==> src/rtl/audio_parallel_to_serial_pkg.sv <==
`default_nettype none
// +------------------------------------------------------------------+
// | audio_parallel_to_serial_pkg: shared types for the I2S DAC path   |
// | Rev 1.0                                                          |
// +------------------------------------------------------------------+
package audio_parallel_to_serial_pkg;

   localparam int AUD_DATA_WIDTH = 16;

   typedef enum logic [2:0] {
      ST_SYNC    = 3'd0,
      ST_SHIFT_L = 3'd1,
      ST_PAD_L   = 3'd2,
      ST_SHIFT_R = 3'd3,
      ST_PAD_R   = 3'd4
   } state_t;

   localparam logic c_LRCK_LEFT  = 1'b0;
   localparam logic c_LRCK_RIGHT = 1'b1;

endpackage
`default_nettype wire

==> src/rtl/audio_parallel_to_serial_if.sv <==
`default_nettype none
// +------------------------------------------------------------------+
// | audio_parallel_to_serial_if: stereo pair valid/ready handshake    |
// | Rev 1.0                                                          |
// +------------------------------------------------------------------+
interface audio_parallel_to_serial_if
   import audio_parallel_to_serial_pkg::*;
#(
   parameter int DATA_WIDTH = AUD_DATA_WIDTH
);
   logic [DATA_WIDTH-1:0] AUD_inL;
   logic [DATA_WIDTH-1:0] AUD_inR;
   logic                  in_valid;
   logic                  in_ready;

   modport master (output AUD_inL, output AUD_inR, output in_valid, input in_ready);
   modport slave  (input AUD_inL, input AUD_inR, input in_valid, output in_ready);
endinterface
`default_nettype wire

==> src/rtl/audio_lrck_edge_detect.sv <==
`default_nettype none
// +------------------------------------------------------------------+
// | audio_lrck_edge_detect: LRCK fall (left start) / rise (right)     |
// | Rev 1.0                                                          |
// +------------------------------------------------------------------+
module audio_lrck_edge_detect
   import audio_parallel_to_serial_pkg::*;
(
   input  wire logic clk,
   input  wire logic i_lrck,
   output logic      o_fall,
   output logic      o_rise
);
   logic r_lr_prev;

   // Tracking LRCK unconditionally also covers reset: no false edge afterwards.
   always_ff @(posedge clk) begin
      r_lr_prev <= i_lrck;
   end

   assign o_fall = (r_lr_prev == c_LRCK_RIGHT) && (i_lrck == c_LRCK_LEFT);
   assign o_rise = (r_lr_prev == c_LRCK_LEFT)  && (i_lrck == c_LRCK_RIGHT);
endmodule
`default_nettype wire

==> src/rtl/audio_parallel_to_serial.sv <==
`default_nettype none
// +------------------------------------------------------------------+
// | audio_parallel_to_serial: I2S slave transmitter for WM8731 DAC    |
// | Rev 1.0                                                          |
// +------------------------------------------------------------------+
module audio_parallel_to_serial
   import audio_parallel_to_serial_pkg::*;
#(
   parameter int DATA_WIDTH         = AUD_DATA_WIDTH,
   parameter bit REPEAT_ON_UNDERRUN = 1'b1
)(
   input  wire logic                   AUD_BCK,
   input  wire logic                   reset,
   input  wire logic                   AUD_LRCK,
   audio_parallel_to_serial_if.slave   s_in,
   output logic                        AUD_DACDAT,
   output logic                        underrun
);
   localparam int c_CNT_W = $clog2(DATA_WIDTH);

   state_t                r_state, w_state_nxt;
   logic                  r_hold_full;
   logic [DATA_WIDTH-1:0] r_hold_L, r_hold_R;
   logic [DATA_WIDTH-1:0] r_last_L, r_last_R;
   logic [DATA_WIDTH-1:0] r_R_pend;
   logic [DATA_WIDTH-1:0] r_sh, w_sh_nxt;
   logic [c_CNT_W-1:0]    r_cnt, w_cnt_nxt;
   logic                  r_dac, w_dac_nxt;
   logic                  r_underrun;
   logic                  w_fall, w_rise, w_ready, w_accept;
   logic [DATA_WIDTH-1:0] w_frame_L, w_frame_R;

   audio_lrck_edge_detect u_edge (
      .clk    (AUD_BCK),
      .i_lrck (AUD_LRCK),
      .o_fall (w_fall),
      .o_rise (w_rise)
   );

   // A frame load frees the buffer in the same cycle, so it may refill at once.
   assign w_ready       = ~r_hold_full | w_fall;
   assign w_accept      = s_in.in_valid & w_ready;
   assign s_in.in_ready = w_ready;

   always_comb begin
      w_frame_L = '0;
      w_frame_R = '0;
      if (r_hold_full) begin
         w_frame_L = r_hold_L;
         w_frame_R = r_hold_R;
      end else if (REPEAT_ON_UNDERRUN) begin
         w_frame_L = r_last_L;
         w_frame_R = r_last_R;
      end
   end

   always_comb begin
      w_state_nxt = r_state;
      w_dac_nxt   = 1'b0;
      w_sh_nxt    = r_sh << 1;
      w_cnt_nxt   = r_cnt;
      if (w_fall) begin
         w_state_nxt = ST_SHIFT_L;
         w_dac_nxt   = w_frame_L[DATA_WIDTH-1];
         w_sh_nxt    = w_frame_L << 1;
         w_cnt_nxt   = c_CNT_W'(DATA_WIDTH-1);
      end else if (w_rise && (r_state != ST_SYNC)) begin
         w_state_nxt = ST_SHIFT_R;
         w_dac_nxt   = r_R_pend[DATA_WIDTH-1];
         w_sh_nxt    = r_R_pend << 1;
         w_cnt_nxt   = c_CNT_W'(DATA_WIDTH-1);
      end else begin
         case (r_state)
            ST_SHIFT_L, ST_SHIFT_R: begin
               w_dac_nxt = r_sh[DATA_WIDTH-1];
               w_cnt_nxt = r_cnt - c_CNT_W'(1);
               // r_cnt counts bits still to go; at 1 this cycle drives bit 0.
               if (r_cnt == c_CNT_W'(1)) begin
                  w_state_nxt = (r_state == ST_SHIFT_L) ? ST_PAD_L : ST_PAD_R;
               end
            end
            default: w_dac_nxt = 1'b0;
         endcase
      end
   end

   always_ff @(posedge AUD_BCK) begin
      if (reset) begin
         r_state <= ST_SYNC;
      end else begin
         r_state <= w_state_nxt;
      end
   end

   always_ff @(posedge AUD_BCK) begin
      if (reset) begin
         r_dac       <= 1'b0;
         r_underrun  <= 1'b0;
         r_hold_full <= 1'b0;
         r_hold_L    <= '0;
         r_hold_R    <= '0;
         r_last_L    <= '0;
         r_last_R    <= '0;
         r_R_pend    <= '0;
         r_sh        <= '0;
         r_cnt       <= '0;
      end else begin
         r_dac      <= w_dac_nxt;
         r_sh       <= w_sh_nxt;
         r_cnt      <= w_cnt_nxt;
         r_underrun <= w_fall & ~r_hold_full;
         if (w_fall) begin
            r_R_pend <= w_frame_R;
            if (r_hold_full) begin
               r_last_L <= r_hold_L;
               r_last_R <= r_hold_R;
            end
         end
         if (w_accept) begin
            r_hold_L    <= s_in.AUD_inL;
            r_hold_R    <= s_in.AUD_inR;
            r_hold_full <= 1'b1;
         end else if (w_fall) begin
            r_hold_full <= 1'b0;
         end
      end
   end

   assign AUD_DACDAT = r_dac;
   assign underrun   = r_underrun;
endmodule
`default_nettype wire

==> src/flat_wrapper.sv <==
// flat-port wrapper written by rule: the top's interface ports become plain ports
module audio_parallel_to_serial_flat import audio_parallel_to_serial_pkg::*;
#(
   parameter int DATA_WIDTH         = AUD_DATA_WIDTH,
   parameter bit REPEAT_ON_UNDERRUN = 1'b1
)
  (AUD_BCK, reset, AUD_LRCK, AUD_DACDAT, underrun, s_in_AUD_inL, s_in_AUD_inR, s_in_in_valid, s_in_in_ready);
  audio_parallel_to_serial_if #(.DATA_WIDTH(DATA_WIDTH)) s_in_i ();
  input  wire logic AUD_BCK;
  input  wire logic reset;
  input  wire logic AUD_LRCK;
  output logic AUD_DACDAT;
  output logic underrun;
  input wire logic [$bits(s_in_i.AUD_inL)-1:0] s_in_AUD_inL;
  input wire logic [$bits(s_in_i.AUD_inR)-1:0] s_in_AUD_inR;
  input wire logic [$bits(s_in_i.in_valid)-1:0] s_in_in_valid;
  output wire logic [$bits(s_in_i.in_ready)-1:0] s_in_in_ready;
  assign s_in_i.AUD_inL = s_in_AUD_inL;
  assign s_in_i.AUD_inR = s_in_AUD_inR;
  assign s_in_i.in_valid = s_in_in_valid;
  assign s_in_in_ready = s_in_i.in_ready;
  audio_parallel_to_serial #(.DATA_WIDTH(DATA_WIDTH), .REPEAT_ON_UNDERRUN(REPEAT_ON_UNDERRUN)) u_core (.AUD_BCK(AUD_BCK), .reset(reset), .AUD_LRCK(AUD_LRCK), .s_in(s_in_i), .AUD_DACDAT(AUD_DACDAT), .underrun(underrun));
endmodule
==> config.mk <==
export PLATFORM = asap7
export DESIGN_NAME = audio_parallel_to_serial_flat
export DESIGN_NICKNAME = d
export VERILOG_FILES = /design/src/rtl/audio_parallel_to_serial_pkg.sv /design/src/rtl/audio_parallel_to_serial_if.sv /design/src/rtl/audio_lrck_edge_detect.sv /design/src/rtl/audio_parallel_to_serial.sv /design/src/flat_wrapper.sv
export SDC_FILE = /design/constraint.sdc
export NUM_CORES = 1
export LEC_CHECK = 0
export ABC_AREA = 1
export BUFFER_PORTS_ARGS = -buffer_cell BUFx2_ASAP7_75t_R
export CORE_MARGIN = 1
export CORE_UTILIZATION = 50
export CORNER = BC
export CTS_CLUSTER_SIZE = 30
export DETAILED_ROUTE_END_ITERATION = 8
export PLACE_DENSITY = 0.79
export SKIP_CTS_REPAIR_TIMING = 1
export SYNTH_ARGS = -nofsm -noshare
export SYNTH_HDL_FRONTEND = slang
export SYNTH_HIERARCHICAL = 1
export SYNTH_MINIMUM_KEEP_SIZE = 0
export SYNTH_SLANG_ARGS = --single-unit
export TNS_END_PERCENT = 5
==> constraint.sdc <==
# times in ps, capacitances in fF
create_clock -name AUD_BCK -period 244 [get_ports AUD_BCK]
set_input_delay 36.6 -clock AUD_BCK [delete_from_list [all_inputs] [get_ports AUD_BCK]]
set_output_delay 36.6 -clock AUD_BCK [all_outputs]
set_load 10 [all_outputs]
==> asap7_excerpts/config.mk <==
# Some lines of asap7/config.mk
# A value set with ?= is a default, which the design's own settings replace.
export DONT_USE_CELLS          = *x1p*_ASAP7* *xp*_ASAP7*
export DONT_USE_CELLS          += SDF* ICG*
export PLACE_DENSITY ?= 0.60
export MIN_ROUTING_LAYER       ?= M2
export MIN_CLK_ROUTING_LAYER   ?= M4
export MAX_ROUTING_LAYER       ?= M7
==> asap7_excerpts/tech.lef <==
# Some lines of asap7/lef/asap7_tech_1x_201209.lef
LAYER M1
  TYPE ROUTING ;
  DIRECTION VERTICAL ;
  PITCH 0.036 ;
  WIDTH 0.018 ;
END M1
LAYER M2
  TYPE ROUTING ;
  DIRECTION HORIZONTAL ;
  WIDTH 0.018 ;
  PITCH 0.045 0.036 ;
END M2
LAYER M3
  TYPE ROUTING ;
  DIRECTION VERTICAL ;
  PITCH 0.036 ;
  WIDTH 0.018 ;
END M3
LAYER M4
  TYPE ROUTING ;
  DIRECTION HORIZONTAL ;
  PITCH 0.048 ;
  WIDTH 0.024 ;
END M4
LAYER M5
  TYPE ROUTING ;
  DIRECTION VERTICAL ;
  PITCH 0.048 ;
  WIDTH 0.024 ;
END M5
LAYER M6
  TYPE ROUTING ;
  DIRECTION HORIZONTAL ;
  PITCH 0.064 ;
  WIDTH 0.032 ;
END M6
LAYER M7
  TYPE ROUTING ;
  DIRECTION VERTICAL ;
  PITCH 0.064 ;
  WIDTH 0.032 ;
  TYPE ROUTING ;
  DIRECTION VERTICAL ;
END M7
# Some lines of asap7/lef/asap7sc7p5t_28_R_1x_220121a.lef
SITE asap7sc7p5t
  CLASS CORE ;
  SIZE 0.054 BY 0.270 ;
END asap7sc7p5t
==> asap7_excerpts/setRC.tcl <==
# Some lines of asap7/setRC.tcl
# Resistance in kohm and capacitance in fF, per um of wire. Final timing uses extracted values instead.
set_layer_rc -layer M2 -resistance 4.62311E-02 -capacitance 1.84542E-01
set_layer_rc -layer M3 -resistance 3.63251E-02 -capacitance 1.53955E-01
set_layer_rc -layer M4 -resistance 2.03083E-02 -capacitance 1.89434E-01
set_layer_rc -layer M5 -resistance 1.93005E-02 -capacitance 1.71593E-01
set_layer_rc -layer M6 -resistance 1.18619E-02 -capacitance 1.76146E-01
set_layer_rc -layer M7 -resistance 1.25311E-02 -capacitance 1.47030E-01
set_wire_rc -signal -resistance 3.23151E-02 -capacitance 1.73323E-01
set_wire_rc -clock -resistance 5.13971E-02 -capacitance 1.44549E-01
==> asap7_excerpts/cells.lib <==
/* Excerpt of the cell library that the flow read, with its values unchanged. It holds, for a
   selection of cell families, the type with the most total area after synthesis of run 1. It also
   covers part of the worst setup path after layout of run 1. Some of that path's arcs have their
   delay table, with only the index points near the path's slews and loads. All files have the units
   and conditions of the first. Everything else is left out. */
/* asap7/lib/NLDM/asap7sc7p5t_AO_RVT_FF_nldm_211120.lib.gz */
library (asap7sc7p5t_AO_RVT_FF_nldm_211120) {
  delay_model : table_lookup;
  capacitive_load_unit (1,ff);
  leakage_power_unit : "1pW";
  time_unit : "1ps";
  voltage_unit : "1V";
  nom_temperature : 0;
  nom_voltage : 0.77;
  operating_conditions (PVT_0P77V_0C) {
    process : 1;
    temperature : 0;
    voltage : 0.77;
  }
  cell (AOI21x1_ASAP7_75t_R) {
    area : 0.11664;
    leakage_power () {
      value : 80.7926;
    }
    pin (Y) {
      direction : output;
      function : "(!A1 * !B) + (!A2 * !B)";
    }
    pin (A1) {
      direction : input;
      capacitance : 1.23979;
      rise_capacitance : 1.22328;
      fall_capacitance : 1.23979;
    }
    pin (A2) {
      direction : input;
      capacitance : 1.08977;
      rise_capacitance : 1.08884;
      fall_capacitance : 1.08977;
    }
    pin (B) {
      direction : input;
      capacitance : 1.24162;
      rise_capacitance : 1.24162;
      fall_capacitance : 1.23913;
    }
  }
}
/* asap7/lib/NLDM/asap7sc7p5t_INVBUF_RVT_FF_nldm_220122.lib.gz */
library (asap7sc7p5t_INVBUF_RVT_FF_nldm_211120) {
  lu_table_template (delay_template_7x7_x1) {
    variable_1 : input_net_transition;
    variable_2 : total_output_net_capacitance;
  }
  cell (BUFx2_ASAP7_75t_R) {
    area : 0.0729;
    pin (Y) {
      direction : output;
      function : "A";
      timing () {
        related_pin : "A";
        timing_sense : positive_unate;
        timing_type : combinational;
        cell_rise (delay_template_7x7_x1) {
          index_1 ("20, 40");
          index_2 ("2.88, 5.76, 11.52");
          values ( \
            "19.4002, 23.4934, 31.2509", \
            "23.184, 27.2907, 35.1222" \
          );
        }
      }
    }
    pin (A) {
      direction : input;
      capacitance : 0.577042;
      rise_capacitance : 0.577042;
      fall_capacitance : 0.576706;
    }
  }
  cell (INVx4_ASAP7_75t_R) {
    area : 0.08748;
    pin (Y) {
      direction : output;
      function : "!A";
      timing () {
        related_pin : "A";
        timing_sense : negative_unate;
        timing_type : combinational;
        cell_fall (delay_template_7x7_x1) {
          index_1 ("40, 80");
          index_2 ("2.88, 5.76");
          values ( \
            "8.92144, 12.7233", \
            "11.0377, 16.0549" \
          );
        }
      }
    }
    pin (A) {
      direction : input;
      capacitance : 2.5933;
      rise_capacitance : 2.5933;
      fall_capacitance : 2.58961;
    }
  }
}
/* asap7/lib/NLDM/asap7sc7p5t_OA_RVT_FF_nldm_211120.lib.gz */
library (asap7sc7p5t_OA_RVT_FF_nldm_211120) {
  cell (OAI21x1_ASAP7_75t_R) {
    area : 0.11664;
    leakage_power () {
      value : 91.5746;
    }
    pin (Y) {
      direction : output;
      function : "(!A1 * !A2) + (!B)";
    }
    pin (A1) {
      direction : input;
      capacitance : 1.23921;
      rise_capacitance : 1.23921;
      fall_capacitance : 1.22492;
    }
    pin (A2) {
      direction : input;
      capacitance : 1.07892;
      rise_capacitance : 1.07761;
      fall_capacitance : 1.07892;
    }
    pin (B) {
      direction : input;
      capacitance : 1.37889;
      rise_capacitance : 1.37827;
      fall_capacitance : 1.37889;
    }
  }
}
/* asap7/lib/NLDM/asap7sc7p5t_SIMPLE_RVT_FF_nldm_211120.lib.gz */
library (asap7sc7p5t_SIMPLE_RVT_FF_nldm_250407) {
  lu_table_template (delay_template_7x7) {
    variable_1 : input_net_transition;
    variable_2 : total_output_net_capacitance;
  }
  cell (NAND2x2_ASAP7_75t_R) {
    area : 0.1458;
    pin (Y) {
      direction : output;
      function : "(!A) + (!B)";
      timing () {
        related_pin : "A";
        timing_sense : negative_unate;
        timing_type : combinational;
        cell_rise (delay_template_7x7) {
          index_1 ("10, 20");
          index_2 ("1.44, 2.88, 5.76");
          values ( \
            "9.34862, 11.3785, 15.3199", \
            "12.2252, 14.6549, 18.7669" \
          );
        }
      }
    }
    pin (A) {
      direction : input;
      capacitance : 2.09909;
      rise_capacitance : 2.09909;
      fall_capacitance : 2.03619;
    }
    pin (B) {
      direction : input;
      capacitance : 2.22176;
      rise_capacitance : 2.21795;
      fall_capacitance : 2.22176;
    }
  }
  cell (NOR2x1_ASAP7_75t_R) {
    area : 0.08748;
    cell_leakage_power : 45.8729;
    leakage_power () {
      value : 45.8729;
    }
    pin (Y) {
      direction : output;
      function : "(!A * !B)";
      timing () {
        related_pin : "A";
        timing_sense : negative_unate;
        timing_type : combinational;
        cell_rise (delay_template_7x7) {
          index_1 ("20, 40");
          index_2 ("2.88, 5.76, 11.52");
          values ( \
            "16.2116, 23.694, 38.4751", \
            "19.708, 28.227, 43.2802" \
          );
        }
      }
    }
    pin (A) {
      direction : input;
      capacitance : 1.08944;
      rise_capacitance : 1.05275;
      fall_capacitance : 1.08944;
    }
    pin (B) {
      direction : input;
      capacitance : 1.10419;
      rise_capacitance : 1.10419;
      fall_capacitance : 1.10223;
    }
  }
}
/* asap7/lib/NLDM/asap7sc7p5t_SEQ_RVT_FF_nldm_220123.lib */
library (asap7sc7p5t_SEQ_RVT_FF_nldm_220123) {
  lu_table_template (delay_template_7x7) {
    variable_1 : input_net_transition;
    variable_2 : total_output_net_capacitance;
  }
  cell (DFFHQNx1_ASAP7_75t_R) {
    area : 0.2916;
    leakage_power () {
      value : 150.698;
    }
    pin (QN) {
      direction : output;
      function : "IQN";
      timing () {
        related_pin : "CLK";
        timing_sense : non_unate;
        timing_type : rising_edge;
        cell_fall (delay_template_7x7) {
          index_1 ("10, 20, 40");
          index_2 ("1.44, 2.88, 5.76");
          values ( \
            "37.3171, 43.095, 51.954", \
            "40.0331, 45.8049, 54.6668", \
            "43.9543, 49.7248, 58.5865" \
          );
        }
      }
    }
    pin (CLK) {
      direction : input;
      capacitance : 0.52201;
      rise_capacitance : 0.517449;
      fall_capacitance : 0.52201;
    }
    pin (D) {
      direction : input;
      capacitance : 0.62135;
      rise_capacitance : 0.62135;
      fall_capacitance : 0.619256;
    }
    ff (IQN,IQNN) {
      clocked_on : "CLK";
      next_state : "!D";
    }
  }
}
## After elaboration in Yosys (flattened, before gate mapping)

Cells that the tools add are included.

| word-level totals | value |
|---|---|
| input port bits | 36 |
| logic and storage cells | 56 |
| output and inout bits | 3 |
| register bits after elaboration | 91 |

| operators by class | value |
|---|---|
| add/subtract/negate cells | 1 |
| bitwise operators | 6 |
| reductions and logical operators | 16 |
| eq/ne operators | 3 |
| multiplexer cells | 16 |

Operator list:

| kind | count |
|---|---|
| $mux W16 | 3 |
| $mux W4 | 3 |
| $reduce_bool A3 Y1 | 3 |
| $reduce_and A2 Y1 | 4 |
| $mux W1 | 6 |
| $mux W2 | 3 |
| $reduce_bool A2 Y1 | 3 |
| $eq A4 B1 Y1 const B | 1 |
| $reduce_or A2 Y1 | 2 |
| $sub A4 B1 Y4 const B | 1 |
| $eq A3 B1 Y1 const B | 1 |
| $eq A3 B2 Y1 const B | 1 |
| $logic_and A1 B1 Y1 | 3 |
| $mux W3 | 1 |
| $not A1 Y1 | 3 |
| $reduce_or A3 Y1 | 1 |
| $and A1 B1 Y1 | 2 |
| $or A1 B1 Y1 | 1 |

## Depth between registers and ports, before layout

Gate-level depths: netlist of run 1.

| logic depth | value |
|---|---|
| word-level depth | 6 |
| mapped depth | 8 |
| depth with buffers taken out | 6 |

## Hierarchy

The synthesis of run 1 kept the hierarchy.

By module, submodules not included:

| module | area an instance (um^2) | cells an instance | instances | sequential area each (um^2) |
|---|---|---|---|---|
| audio_parallel_to_serial | 57.504 | 418 | 1 | 25.952 |
| audio_lrck_edge_detect | 0.525 | 3 | 1 | 0.292 |

## Least setup slack after synthesis of run 1

No wires, ideal clock.

| timing | value |
|---|---|
| path kind | reg2reg |
| start point | reg u_core.u_edge.r_lr_prev |
| end point | reg u_core.r_hold_L[10] |
| setup slack | 55.0 ps |
| data required time | 229.0 ps |
| clock period less this slack | 189.0 ps |
| arrival time | 174.0 ps |
| stages on the path, launching flop included | 9 |
| buffers on the path | 2 |
| setup time | 15.0 ps |
| cell sequence | DFFHQNx1 -> NOR2x1 -> INVx4 -> NAND2x2 -> NAND2x2 -> BUFx6f -> BUFx12f -> AOI21x1 -> OA21x2 |

| on the way | value |
|---|---|
| cells in the longest elaborated chain, start to end | 3 |

Ends and longest elaborated chain:

| element | RTL line | source |
|---|---|---|
| from (decl) | audio_lrck_edge_detect.sv:14 | `logic r_lr_prev;` |
| from (signal assigned) | audio_lrck_edge_detect.sv:18 | `r_lr_prev <= i_lrck;` |
| $logic_and A1 B1 Y1 | audio_lrck_edge_detect.sv:21 | `assign o_fall = (r_lr_prev == c_LRCK_RIGHT) && (i_lrck == c_LRCK_LEFT);` |
| named net u_core.w_fall | audio_parallel_to_serial.sv:30 | `logic w_fall, w_rise, w_ready, w_accept;` |
| $or A1 B1 Y1 | audio_parallel_to_serial.sv:41 | `assign w_ready = ~r_hold_full \| w_fall;` |
| named net s_in_in_ready | flat_wrapper.sv:17 | `output wire logic [$bits(s_in_i.in_ready)-1:0] s_in_in_ready;` |
| $and A1 B1 Y1 | audio_parallel_to_serial.sv:42 | `assign w_accept = s_in.in_valid & w_ready;` |
| to (signal assigned) | audio_parallel_to_serial.sv:120 | `r_hold_L <= s_in.AUD_inL;` |
| to (decl) | audio_parallel_to_serial.sv:23 | `logic [DATA_WIDTH-1:0] r_hold_L, r_hold_R;` |

The timed path passes the listed nets, and every way through them passes these cells.
A chain may end at the register's enable or synchronous reset.

## Worst setup path in the final report of run 1

| timing | value |
|---|---|
| start point | reg u_core.u_edge.r_lr_prev |
| end point | out s_in_in_ready |

| on the way | value |
|---|---|
| cells in the longest elaborated chain, start to end | 2 |

Ends and longest elaborated chain:

| element | RTL line |
|---|---|
| $logic_and A1 B1 Y1 | audio_lrck_edge_detect.sv:21 |
| named net u_core.w_fall | audio_parallel_to_serial.sv:30 |
| $or A1 B1 Y1 | audio_parallel_to_serial.sv:41 |
| to (decl) | flat_wrapper.sv:17 |

The timed path passes the listed nets, and every way through them passes these cells.

## Use of the excerpt's cells after synthesis of run 1

Cells by type:

| cell | count | area of all instances (um^2) |
|---|---|---|
| DFFHQNx1 | 90 | 26.244 |
| AOI21x1 | 70 | 8.165 |
| OAI21x1 | 32 | 3.732 |
| NOR2x1 | 35 | 3.062 |
| BUFx2 | 12 | 0.875 |
| NAND2x2 | 2 | 0.292 |
| INVx4 | 1 | 0.087 |
| other types (16) | 179 | 15.571 |
| all cells | 421 | 58.028 |

## Cell delays on the worst setup path of the routed design of run 1

Loads are pin plus wire capacitance. Wire resistance can move a delay away from a plain table lookup.

| launch | value |
|---|---|
| path kind | reg2out |
| clock arrival at the launching flip-flop | 46.4 ps |

Arcs:

| cell | arc | edge in and out | input wire delay (ps) | input transition (ps) | fanout | load (fF) | arc delay (ps) |
|---|---|---|---|---|---|---|---|
| DFFHQNx1 | CLK->QN | rise->fall | 0.0 | 18.2 | 2 | 2.45 | 43.5 |
| NOR2x1 | A->Y | fall->rise | 0.2 | 23.0 | 5 | 7.20 | 27.8 |
| INVx4 | A->Y | rise->fall | 0.5 | 47.2 | 3 | 5.48 | 12.7 |
| NAND2x2 | A->Y | fall->rise | 0.4 | 17.2 | 3 | 4.73 | 16.1 |
| BUFx2 | A->Y | rise->rise | 0.8 | 21.6 | 1 | 10.17 | 29.2 |

| end of the path | value |
|---|---|
| arrival time | 178.5 ps |
| data required time | 207.4 ps |
| setup slack | 28.9 ps |

==> impl_results.md, run 1 <==
* Worst-case setup slack after placement at about 43 ps
* Min cycle time layout at 215 ps
* Final slew viol count at 0
* Final nets at around 520
* Top area cells in the synthesized netlist: DFFHQNx1_ASAP7_75t_R, AOI21x1_ASAP7_75t_R, OAI21x1_ASAP7_75t_R
* Setup Crit Path Kind: reg2out
* Hold Crit Start: s_in_AUD_inR[15]
* Required time of the critical path at 207 ps
* Global Route Usage Sum at 0.0697
* Worst-skew pair later-pin latency at 47 ps
* DPL Wire Length at approximately 630 um
* Actual transition at the worst max-transition pin at roughly 83 ps
* Primary flip-flop cell chosen by synthesis mapping: DFFHQNx1_ASAP7_75t_R
* Start point of the critical path: u_core/u_edge/r_lr_prev$_DFF_P_
* Total chip power at around 1.2 mW
* Hold WC Path Type: in2reg
* Global-route wire length before repair at ~1500 um
* Iter 0 DRT Violations at 57
* Worst-case headroom to the max-slew limit at 0.742
* Number of rows in the core area at 39
* Library cell used as clock root buffer: BUFx4_ASAP7_75t_R
* Avg Cell Area, Syn at roughly 0.14 um2
* Die Y at about 13 um
* Dpl cell area at between 60 and 70 um2
* Area share of the largest cell type after synthesis at 0.452
* Post-synth ARST share at 0
* Final Instance Area at roughly 66 um2
* Leak Pwr at between 30 and 40 nW
* Final hold vios at 0
* Clock transition at path regs at ~19 ps
* Starting density of the core at 0.513
* Non-filler instance count after layout at between 500 and 600
* Post-DR vias/cell at between 6 and 7
* Routed wire length per instance at 1.53 um
* Fin Setup TNS at 0 ps
* Sum of M4 wire segment lengths after detailed routing at about 52 um
* Placed Instances at 524
* Most instantiated library cell after synthesis: DFFHQNx1_ASAP7_75t_R
* Core Util, Final at 0.582
* Status: completed
* Number of instances in the synthesized netlist at 421
* Areal power density over the cells at ~18000 nW/um2
* Reg-to-reg critical path startpoint: u_core/u_edge/r_lr_prev$_DFF_P_
* Die width at around 13 um
* Number of maximum-capacitance constraint violations at 0
* Quantity of I/O buffers inserted on ports at 38
* Post-Synthesis Net Count at around 460
* Netlist Area Pre-Place at roughly 58 um2
* Cell type with the highest aggregate area in the netlist: DFFHQNx1_ASAP7_75t_R
* Critical Path AT at between 150 and 200 ps
* Fraction of the cycle the final worst path needs at 0.882
* Most frequent cells after synthesis: DFFHQNx1_ASAP7_75t_R, AOI21x1_ASAP7_75t_R, INVx1_ASAP7_75t_R
* Top-level port count at 39
* Longest Clk Path Bufs at 2
* Number of warnings issued by yosys at 34
* Sequential share of the synthesized area at 0.452
* Gr ovfl total at 0
* Worst setup skew after layout at ~2.8 ps
* Worst setup EP type: output pin
* ANT nets after route at 0
* Share of final-layout standard cells stronger than drive strength 1 at 0.327
* Clock net sink count at 90
* Inserted Clock Buffers at 9
* Wire length on M2 at ~360 um
* Final number of setup-violating endpoints at 0
* Htree depth at 3
* RSZ-0062 raised after global routing: no
* Sum of routed wire length over all layers at roughly 870 um
* Setup WS post-layout at between 20 and 30 ps
* Total via count in the routed design at around 3500
* Worst slack on hold paths at between 2 and 2.5 ps
* Post-detailed-route DRC marker count at 0
* CTS tree: built
* Fmax achieved at ~4600 MHz
* Crit path max fanout at 5
* Critical path launch point type: register
* Antenna cells at 0
* Final estimated routing congestion in global placement at ~0.55
* Via count of the first global-routing pass at roughly 3400
* Total die area at around 160 um2
* Synth-to-layout area growth at 13.5%
* Drt pass-1 iters at 2
* M3 routed wirelength at between 400 and 500 um
* Cell variety after synth at 23
* Maximum number of pins on one net before global-route repair at 37
* Synthesis-stage register bit count at 90
* Core area at around 110 um2
* VDD IR-drop max at 0.00489 V
==> cell type report <==
class | count | area (um2)
flip-flops and latches | 90 | 26.2
fillers | 534 | 47.3
clock buffers | 16 | 1.88
inverters | 44 | 1.98
well taps | 78 | 2.27
repair buffers | 81 | 6.39
multi-input cells | 261 | 27.1
==> cells in the final DEF, fill, tap and decap left out, types with 5 or more instances in the layout <==
| master | count |
|---|---|
| BUFx4_ASAP7_75t_R | 9 |
| BUFx2_ASAP7_75t_R | 70 |
| BUFx6f_ASAP7_75t_R | 5 |
| AND2x2_ASAP7_75t_R | 25 |
| NOR2x1_ASAP7_75t_R | 35 |
| NAND2x1_ASAP7_75t_R | 13 |
| AND3x1_ASAP7_75t_R | 5 |
| OA21x2_ASAP7_75t_R | 31 |
| AO21x1_ASAP7_75t_R | 37 |
| AOI21x1_ASAP7_75t_R | 70 |
| DFFHQNx1_ASAP7_75t_R | 90 |
| INVx1_ASAP7_75t_R | 42 |
| BUFx3_ASAP7_75t_R | 8 |
| OAI21x1_ASAP7_75t_R | 32 |
==> critical path, cell delays in order (launching register included) <==
cell	delay, ps
DFFHQNx1_ASAP7_75t_R	43
NOR2x1_ASAP7_75t_R	28
INVx4_ASAP7_75t_R	13
NAND2x2_ASAP7_75t_R	16
BUFx2_ASAP7_75t_R	29
==> state kept, by name, summed over array words and instances (netlist names) <==
name / flops
u_core/r_hold_L: 16
u_core/r_hold_full: 1
u_core/underrun: 1
u_core/AUD_DACDAT: 1
u_core/r_hold_R: 16
u_core/r_sh: 15
u_core/r_cnt: 4
u_core/r_R_pend: 16
u_core/r_state: 3
u_core/r_last_L: 16
u_core/u_edge/r_lr_prev: 1
==> cell families (layout without fill, tap and decap cells) <==
logic type                Yosys count  count (layout)  synth area share
AOI/OAI and AO/OA                 174             174             0.325
DFF                                90              90             0.452
and+or+nand+nor                    85              85             0.136
buffers and inverters              70             141            0.0809
xor gates and xnor gates            2               2           0.00553
==> power breakdown <==
part | leakage, nW | switching, mW | internal (mW)
sequential | 14.6 | 0.0255 | 0.596
clock | 1.49 | 0.178 | 0.183
combinational | 22.4 | 0.0983 | 0.0835
total | 38.5 | 0.302 | 0.862
==> final timing paths <==
check / endpoint / slack (ps) / cells after the start
worst max-delay path: s_in_in_ready / 29 / 4
worst min-delay path: u_core/r_hold_R[15]$_SDFFE_PP0P_ / 2 / 3
worst max register to register: u_core/r_sh[12]$_SDFF_PP0_ / 44 / 7
worst min register to register: u_core/r_R_pend[3]$_SDFFE_PP0P_ / 35 / 1
==> per-layer routing <==
metal / GRT usage / share of wire / up-vias
M4: 0.0172 / 0.060 / 34
M1: - / - / 1514
M3: 0.134 / 0.49 / 103
M6: 0 / 0 / 0
M2: 0.160 / 0.41 / 1881
M7: 0 / 0 / -
M5: 0.0311 / 0.041 / 0
Note: power is estimated with default switching activity, not from simulation.
==> run 2, diff against run 1 <==
--- a/config.mk
+++ b/config.mk
@@ -6,5 +6,4 @@
 export NUM_CORES = 1
 export LEC_CHECK = 0
-export ABC_AREA = 1
 export BUFFER_PORTS_ARGS = -buffer_cell BUFx2_ASAP7_75t_R
 export CORE_MARGIN = 1
@@ -13,4 +12,5 @@
 export CTS_CLUSTER_SIZE = 30
 export DETAILED_ROUTE_END_ITERATION = 8
+export MAX_ROUTING_LAYER = M5
 export PLACE_DENSITY = 0.79
 export SKIP_CTS_REPAIR_TIMING = 1
--- a/constraint.sdc
+++ b/constraint.sdc
@@ -3,3 +3,3 @@
 set_input_delay 36.6 -clock AUD_BCK [delete_from_list [all_inputs] [get_ports AUD_BCK]]
 set_output_delay 36.6 -clock AUD_BCK [all_outputs]
-set_load 10 [all_outputs]
+set_load 1 [all_outputs]
==> impl_results.md, run 2 <==
* Fraction of the cycle the final worst path needs at 0.801 (was 0.882)
* ANT nets after route at 0 (unchanged)
* Peak per-stage delay on the critical path at 59 ps (was 43 ps)
* Maximum number of pins on one net before global-route repair at 45 (was 37)
* Top area cells in the synthesized netlist: DFFHQNx1_ASAP7_75t_R, OA211x2_ASAP7_75t_R, NAND2x1_ASAP7_75t_R (was DFFHQNx1_ASAP7_75t_R, AOI21x1_ASAP7_75t_R, OAI21x1_ASAP7_75t_R)
* Post-Synthesis Net Count at 445 (was 457)
* Cell type of the slowest stage on the worst timing path: DFFHQNx1_ASAP7_75t_R (unchanged)
* Total die area at 158 um2 (was 163 um2)
* Flop-to-flop setup slack at 48 ps (was 44 ps)
* Drt pass-1 iters at 4 (was 2)
* Global-route wire length before repair at 1450 um (was 1510 um)
* Global Route Usage Sum at 0.0887 (was 0.0697)
* Most common cell after layout, fill and taps aside: DFFHQNx1_ASAP7_75t_R (unchanged)
* Area share of the largest cell type after synthesis at 0.471 (was 0.452)
* Final hold vios at 0 (unchanged)
* Number of rows in the core area at 38 (was 39)
* CTS tree: built (unchanged)
* Post-DR vias/cell at 6.69 (was 6.20)
* Most frequent cells after synthesis: DFFHQNx1_ASAP7_75t_R, OA211x2_ASAP7_75t_R, NAND2x1_ASAP7_75t_R (was DFFHQNx1_ASAP7_75t_R, AOI21x1_ASAP7_75t_R, INVx1_ASAP7_75t_R)
* Inserted Clock Buffers at 9 (unchanged)
* Capturing point of the worst reg2reg path: u_core/r_last_L[13]$_SDFFE_PP0P_ (was u_core/r_sh[12]$_SDFF_PP0_)
* Number of instances in the synthesized netlist at 409 (was 421)
* Longest Clk Path Bufs at 2 (unchanged)
* Final number of setup-violating endpoints at 0 (unchanged)
* Post-detailed-route DRC marker count at 0 (unchanged)
* Status: completed (unchanged)
* Required time of the critical path at 283 ps (was 207 ps)
* Total chip power at 1.10 mW (was 1.16 mW)
* Sequence of cells on the critical path: INVx1, AND2x2, BUFx6f, NAND2x1, OA211x2 (was NOR2x1, INVx4, NAND2x2, BUFx2)
* Avg Cell Area, Syn at 0.136 um2 (was 0.138 um2)
* Gr ovfl total at 0 (unchanged)
* Worst setup skew after layout at 4.09 ps (was 2.82 ps)
* Starting density of the core at 0.516 (was 0.513)
* Cell variety after synth at 26 (was 23)
* Synthesis-stage register bit count at 90 (unchanged)
* Instance count along the most critical hold path at 2 (was 3)
* Most instantiated library cell after synthesis: DFFHQNx1_ASAP7_75t_R (unchanged)
* Clock net sink count at 90 (unchanged)
* Worst-skew pair later-pin latency at 48 ps (was 47 ps)
* Hold Crit Start: s_in_AUD_inL[9] (was s_in_AUD_inR[15])
* Routed wire length per instance at 1.68 um (was 1.53 um)
* Iter 0 DRT Violations at 116 (was 57)
* Worst setup EP type: register (was output pin)
* Library cell used as clock root buffer: BUFx2_ASAP7_75t_R (was BUFx4_ASAP7_75t_R)
* Leak Pwr at 37.4 nW (was 38.5 nW)
* Sum of routed wire length over all layers at 872 um (was 870 um)
* Number of maximum-capacitance constraint violations at 0 (unchanged)
* Core area at 108 um2 (was 113 um2)
* Via count of the first global-routing pass at 3301 (was 3446)
* Primary flip-flop cell chosen by synthesis mapping: DFFHQNx1_ASAP7_75t_R (unchanged)
* Destination of the worst hold path: u_core/r_hold_L[9]$_SDFFE_PP0P_ (was u_core/r_hold_R[15]$_SDFFE_PP0P_)
* Cell type with the highest aggregate area in the netlist: DFFHQNx1_ASAP7_75t_R (unchanged)
* Min cycle time layout at 196 ps (was 215 ps)
* Netlist Area Pre-Place at 55.8 um2 (was 58.0 um2)
* Top-level port count at 39 (unchanged)
* Fin Setup TNS at 0 ps (unchanged)
* Setup Crit Path Kind: reg2reg (was reg2out)
* Worst-case headroom to the max-slew limit at 0.742 (about the same)
* Final estimated routing congestion in global placement at 0.565 (was 0.545)
* Final nets at 474 (was 523)
* Total via count in the routed design at 3470 (was 3532)
* Number of warnings issued by yosys at 34 (unchanged)
* Fmax achieved at 5110 MHz (was 4650 MHz)
* Quantity of I/O buffers inserted on ports at 38 (unchanged)
* R2R cell count at 5 (was 7)
* Fill cell instance count of the final layout at 534 (unchanged)
* VDD IR-drop max at 0.00578 V (was 0.00489 V)
* Antenna cells at 0 (unchanged)
* Actual transition at the worst max-transition pin at 82.7 ps (was 82.6 ps)
* Die width at 12.6 um (was 12.8 um)
* Hold WC Path Type: in2reg (unchanged)
* Sequential share of the synthesized area at 0.471 (was 0.452)
* Most frequent cells in the layout: DFFHQNx1_ASAP7_75t_R, OA211x2_ASAP7_75t_R, NAND2x1_ASAP7_75t_R (was DFFHQNx1_ASAP7_75t_R, BUFx2_ASAP7_75t_R, AOI21x1_ASAP7_75t_R)
* Share of final-layout standard cells stronger than drive strength 1 at 0.343 (was 0.327)
* Reg-to-reg critical path startpoint: u_core/r_hold_full$_SDFFE_PP0P_ (was u_core/u_edge/r_lr_prev$_DFF_P_)
* Synth-to-layout area growth at 9.15% (was 13.5%)
* Die Y at 12.6 um (was 12.8 um)
* Crit path max fanout at 35 (was 5)
* Post-synth ARST share at 0 (unchanged)
* Critical path launch point type: register (unchanged)
* Clock transition at path regs at 29 ps (was 19 ps)
* Final slew viol count at 0 (unchanged)
* RSZ-0062 raised after global routing: no (unchanged)
* Htree depth at 3 (unchanged)
* DPL Wire Length at 616 um (was 634 um)
* Areal power density over the cells at 18000 nW/um2 (was 17700 nW/um2)
* Critical Path AT at 235 ps (was 179 ps)
==> run 2: cells by family after synthesis <==
kind of cell,Yosys count,synth area share
buffers and inverters,76,0.0818
AOI/OAI and AO/OA,108,0.224
and+or+nand+nor,131,0.212
xor gates and xnor gates,4,0.0115
DFF,90,0.471
==> run 2: per-stage QoR <==
step	instance area, um2	util	hold WS (ps)	setup slack [ps]	std cells
finish	60.9	0.563	6.12	48.4	519
global route	60.9	0.563	1.84	40.2	519
CTS	60.7	0.561	-12.6	49.1	516
detailed placement	59.0	0.546	41.3	50.2	500
global placement	59.0	0.546	41.2	54.5	500
floorplan	55.8	-	27.4	76.5	409
==> run 2: worst max-delay path by stage <==
stage                     slack [ps]                               end  cells past startpoint                       startpoint
final                             48  u_core/r_last_L[13]$_SDFFE_PP0P_                      5  u_core/r_hold_full$_SDFFE_PP0P_
after global routing              40   u_core/r_last_L[4]$_SDFFE_PP0P_                      5  u_core/r_hold_full$_SDFFE_PP0P_
after CTS                         49                     s_in_in_ready                      2  u_core/r_hold_full$_SDFFE_PP0P_
after detailed placement          50   u_core/r_last_L[9]$_SDFFE_PP0P_                      5  u_core/r_hold_full$_SDFFE_PP0P_
after global placement            54  u_core/r_R_pend[11]$_SDFFE_PP0P_                      5  u_core/r_hold_full$_SDFFE_PP0P_
after floorplan                   76        u_core/r_sh[14]$_SDFF_PP0_                      6  u_core/u_edge/r_lr_prev$_DFF_P_
==> run 2: routing by layer <==
layer,global-route usage,routed length (um),part of all wire,vias to the layer above
M1,-,-,-,1447
M2,0.154,359,0.41,1818
M3,0.136,430,0.49,171
M4,0.0165,56,0.064,34
M5,0.0257,25,0.029,0
M6,-,0,0,0
M7,-,0,0,-
==> run 2: final cells by class <==
cell class	count	area, um2	area share
Inverter	45	1.97	0.0323
Multi-Input combinational cell	243	25.0	0.410
Clock buffer	16	1.62	0.0266
Timing Repair Buffer	49	3.86	0.0635
Tap cell	76	2.22	0.0364
Sequential cell	90	26.2	0.431
==> run 2: power breakdown <==
| group | leakage [nW] | total (mW) | internal, mW | switching [mW] |
|---|---|---|---|---|
| registers | 14.6 | 0.622 | 0.595 | 0.0269 |
| clock network | 1.20 | 0.324 | 0.144 | 0.180 |
| logic | 21.6 | 0.149 | 0.0775 | 0.0717 |
==> run 2: critical path: cells and delay by family, from the launching register on <==
kind | cells | cell delay [ps]
AOI/OAI and AO/OA | 1 | 20
buffers and inverters | 2 | 54
DFF | 1 | 59
and+or+nand+nor | 2 | 43
==> run 3, diff against run 2 <==
Settings changed: ABC_AREA set to 1, PLACE_DENSITY 0.79 to 0.81.
Clock period 244 ps to 178 ps, I/O delays scaled along.
==> impl_results.md, run 3 (synthesis gave the netlist of run 1 again) <==
* Total via count in the routed design at 3679 (was 3470)
* Status: completed (unchanged)
* Leak Pwr at 40.3 nW (was 37.4 nW)
* RSZ-0062 raised after global routing: yes (was no)
* Quantity of I/O buffers inserted on ports at 38 (unchanged)
* Die width at 12.8 um (was 12.6 um)
* Htree depth at 3 (unchanged)
* Min cycle time layout at between 150 and 200 ps
* Worst-case setup slack after placement at 9.17 ps (was 50.2 ps)
* Flop-to-flop setup slack at 4 ps (was 48 ps)
* Net switching share of the total power at 0.258 (was 0.254)
* Clock transition at path regs at 20 ps (was 29 ps)
* Clock net sink count at 90 (unchanged)
* Critical path launch point type: register (unchanged)
* Fin Setup TNS at 0 ps (unchanged)
* CTS tree: built (unchanged)
* Final estimated routing congestion in global placement at 0.558 (was 0.565)
* Final nets at 540 (was 474)
* Global-route wire length before repair at 1490 um (was 1450 um)
* Fmax achieved at roughly 5700 MHz
* Total chip power at 1.67 mW (was 1.10 mW)
* Gr ovfl total at 0 (unchanged)
* Final Instance Area at 67.7 um2 (was 60.9 um2)
* Number of maximum-capacitance constraint violations at 0 (unchanged)
* Flop pwr share at 0.510 (was 0.568)
* Setup WS post-layout at 1.72 ps (was 48.4 ps)
* Worst setup skew after layout at 2.76 ps (was 4.09 ps)
* Cell type of the slowest stage on the worst timing path: DFFHQNx1_ASAP7_75t_R (unchanged)
* Areal power density over the cells at 24600 nW/um2 (was 18000 nW/um2)
* Final slew viol count at 0 (unchanged)
* Fraction of the cycle the final worst path needs at 0.990
* Synth-to-layout area growth at 16.7% (was 9.15%)
* Final number of setup-violating endpoints at 0 (unchanged)
* Worst slack on hold paths at 2.78 ps (was 6.12 ps)
* Post-detailed-route DRC marker count at 0 (unchanged)
* Final hold vios at 0 (unchanged)
* Worst setup EP type: output pin (was register)
* Peak per-stage delay on the critical path at 43 ps (was 59 ps)
* Antenna cells at 0 (unchanged)
* Net switching power at 430 uW (was 278 uW)
* Worst-skew pair later-pin latency at 48 ps (about the same)
* Maximum number of pins on one net before global-route repair at 24 (was 45)
* Routed wire length per instance at 1.56 um (was 1.68 um)
* Worst-case headroom to the max-slew limit at 0.763 (was 0.742)
* Most common cell after layout, fill and taps aside: DFFHQNx1_ASAP7_75t_R (unchanged)
* Longest Clk Path Bufs at 2 (unchanged)
* Global Route Usage Sum at 0.0907 (was 0.0887)
* Most frequent cells in the layout: DFFHQNx1_ASAP7_75t_R, BUFx2_ASAP7_75t_R, AOI21x1_ASAP7_75t_R (was DFFHQNx1_ASAP7_75t_R, OA211x2_ASAP7_75t_R, NAND2x1_ASAP7_75t_R)
* Drt pass-1 iters at 3 (was 4)
* Inserted Clock Buffers at 9 (unchanged)
* Library cell used as clock root buffer: BUFx4_ASAP7_75t_R (was BUFx2_ASAP7_75t_R)
* Hold WC Path Type: in2reg (unchanged)
* Critical Path AT at 150 ps (was 235 ps)
* Total die area at 163 um2 (was 158 um2)
* Core area at 113 um2 (was 108 um2)
* Required time of the critical path at 151 ps (was 283 ps)
* Starting density of the core at 0.513 (was 0.516)
* ANT nets after route at 0 (unchanged)
* Number of rows in the core area at 39 (was 38)
* Share of final-layout standard cells stronger than drive strength 1 at 0.350 (was 0.343)
* Dpl cell area at 62.6 um2 (was 59.0 um2)
* Sequence of cells on the critical path: NOR2x1, INVx4, NAND2x2, BUFx3 (was INVx1, AND2x2, BUFx6f, NAND2x1, OA211x2)
* Top-level port count at 39 (unchanged)
* Power share of the clock group at 0.334 (was 0.296)
* Comb power frac at 0.155 (was 0.136)
* Setup Crit Path Kind: reg2out (was reg2reg)
* DPL Wire Length at 660 um (was 616 um)
* Post-DR vias/cell at 6.27 (was 6.69)
* Actual transition at the worst max-transition pin at 75.7 ps (was 82.7 ps)
* Crit path max fanout at 3 (was 35)
* VDD IR-drop max at 0.00681 V (was 0.00578 V)
* Power Internal at 1.24 mW (was 817 uW)
* Sum of routed wire length over all layers at 913 um (was 872 um)
* Die Y at 12.8 um (was 12.6 um)
* Iter 0 DRT Violations at 67 (was 116)
* Via count of the first global-routing pass at 3311 (was 3301)
==> run 3: cell count changes in the layout (fill, tap and decap cells not counted), sizes merged, moves of 5 or more <==
cell,before,now
AND3,17,5
AO21,17,37
BUF,65,112
OAI21,4,32
AND2,7,26
OR2,5,0
OA21,4,31
NAND2,66,15
AOI21,2,70
NOR2,27,36
OA211,66,0
AO221,14,0
==> run 3: worst max-delay path: cells and delay by family (launching register included) <==
| family | cells | cell delay [ps] |
|---|---|---|
| buffers and inverters | 2 | 25 |
| DFF | 1 | 43 |
| and+or+nand+nor | 2 | 33 |
==> run 3: final cells by class <==
class	instances	area (um2)
Fill cell	492	45.4
Multi-Input combinational cell	261	27.1
Sequential cell	90	26.2
Timing Repair Buffer	98	7.96
Tap cell	78	2.27
Clock buffer	14	2.01
Inverter	44	1.98
Clock inverter	2	0.146
==> run 3: final timing paths <==
path,endpoint,cells after the start,startpoint
setup / recovery,s_in_in_ready,4,u_core/u_edge/r_lr_prev$_DFF_P_
hold / removal,u_core/r_hold_R[4]$_SDFFE_PP0P_,3,s_in_AUD_inR[4]
setup reg to reg,u_core/r_last_L[7]$_SDFFE_PP0P_,7,u_core/u_edge/r_lr_prev$_DFF_P_
hold reg to reg,u_core/r_R_pend[3]$_SDFFE_PP0P_,1,u_core/r_R_pend[3]$_SDFFE_PP0P_
==> run 3: power groups by stage <==
stage                     Clock, mW  Combinational [mW]  Sequential (mW)
after global placement            0               0.235            0.879
after global routing          0.582               0.271            0.852
after detailed placement          0               0.239            0.880
final                         0.557               0.259            0.850
after floorplan                   0               0.207            0.877
after CTS                     0.559               0.239            0.851
==> run 3: metrics by stage <==
step | utilization | std cells
finish | 0.598 | 587
global route | 0.598 | 587
CTS | 0.572 | 547
detailed placement | 0.553 | 531
global placement | 0.553 | 531
floorplan | - | 421
==> run 3: routing by layer <==
layer,track usage,routed length [um]
M6,-,0
M2,0.171,389
M7,-,0
M3,0.128,438
M5,0.0288,31
M4,0.0151,53
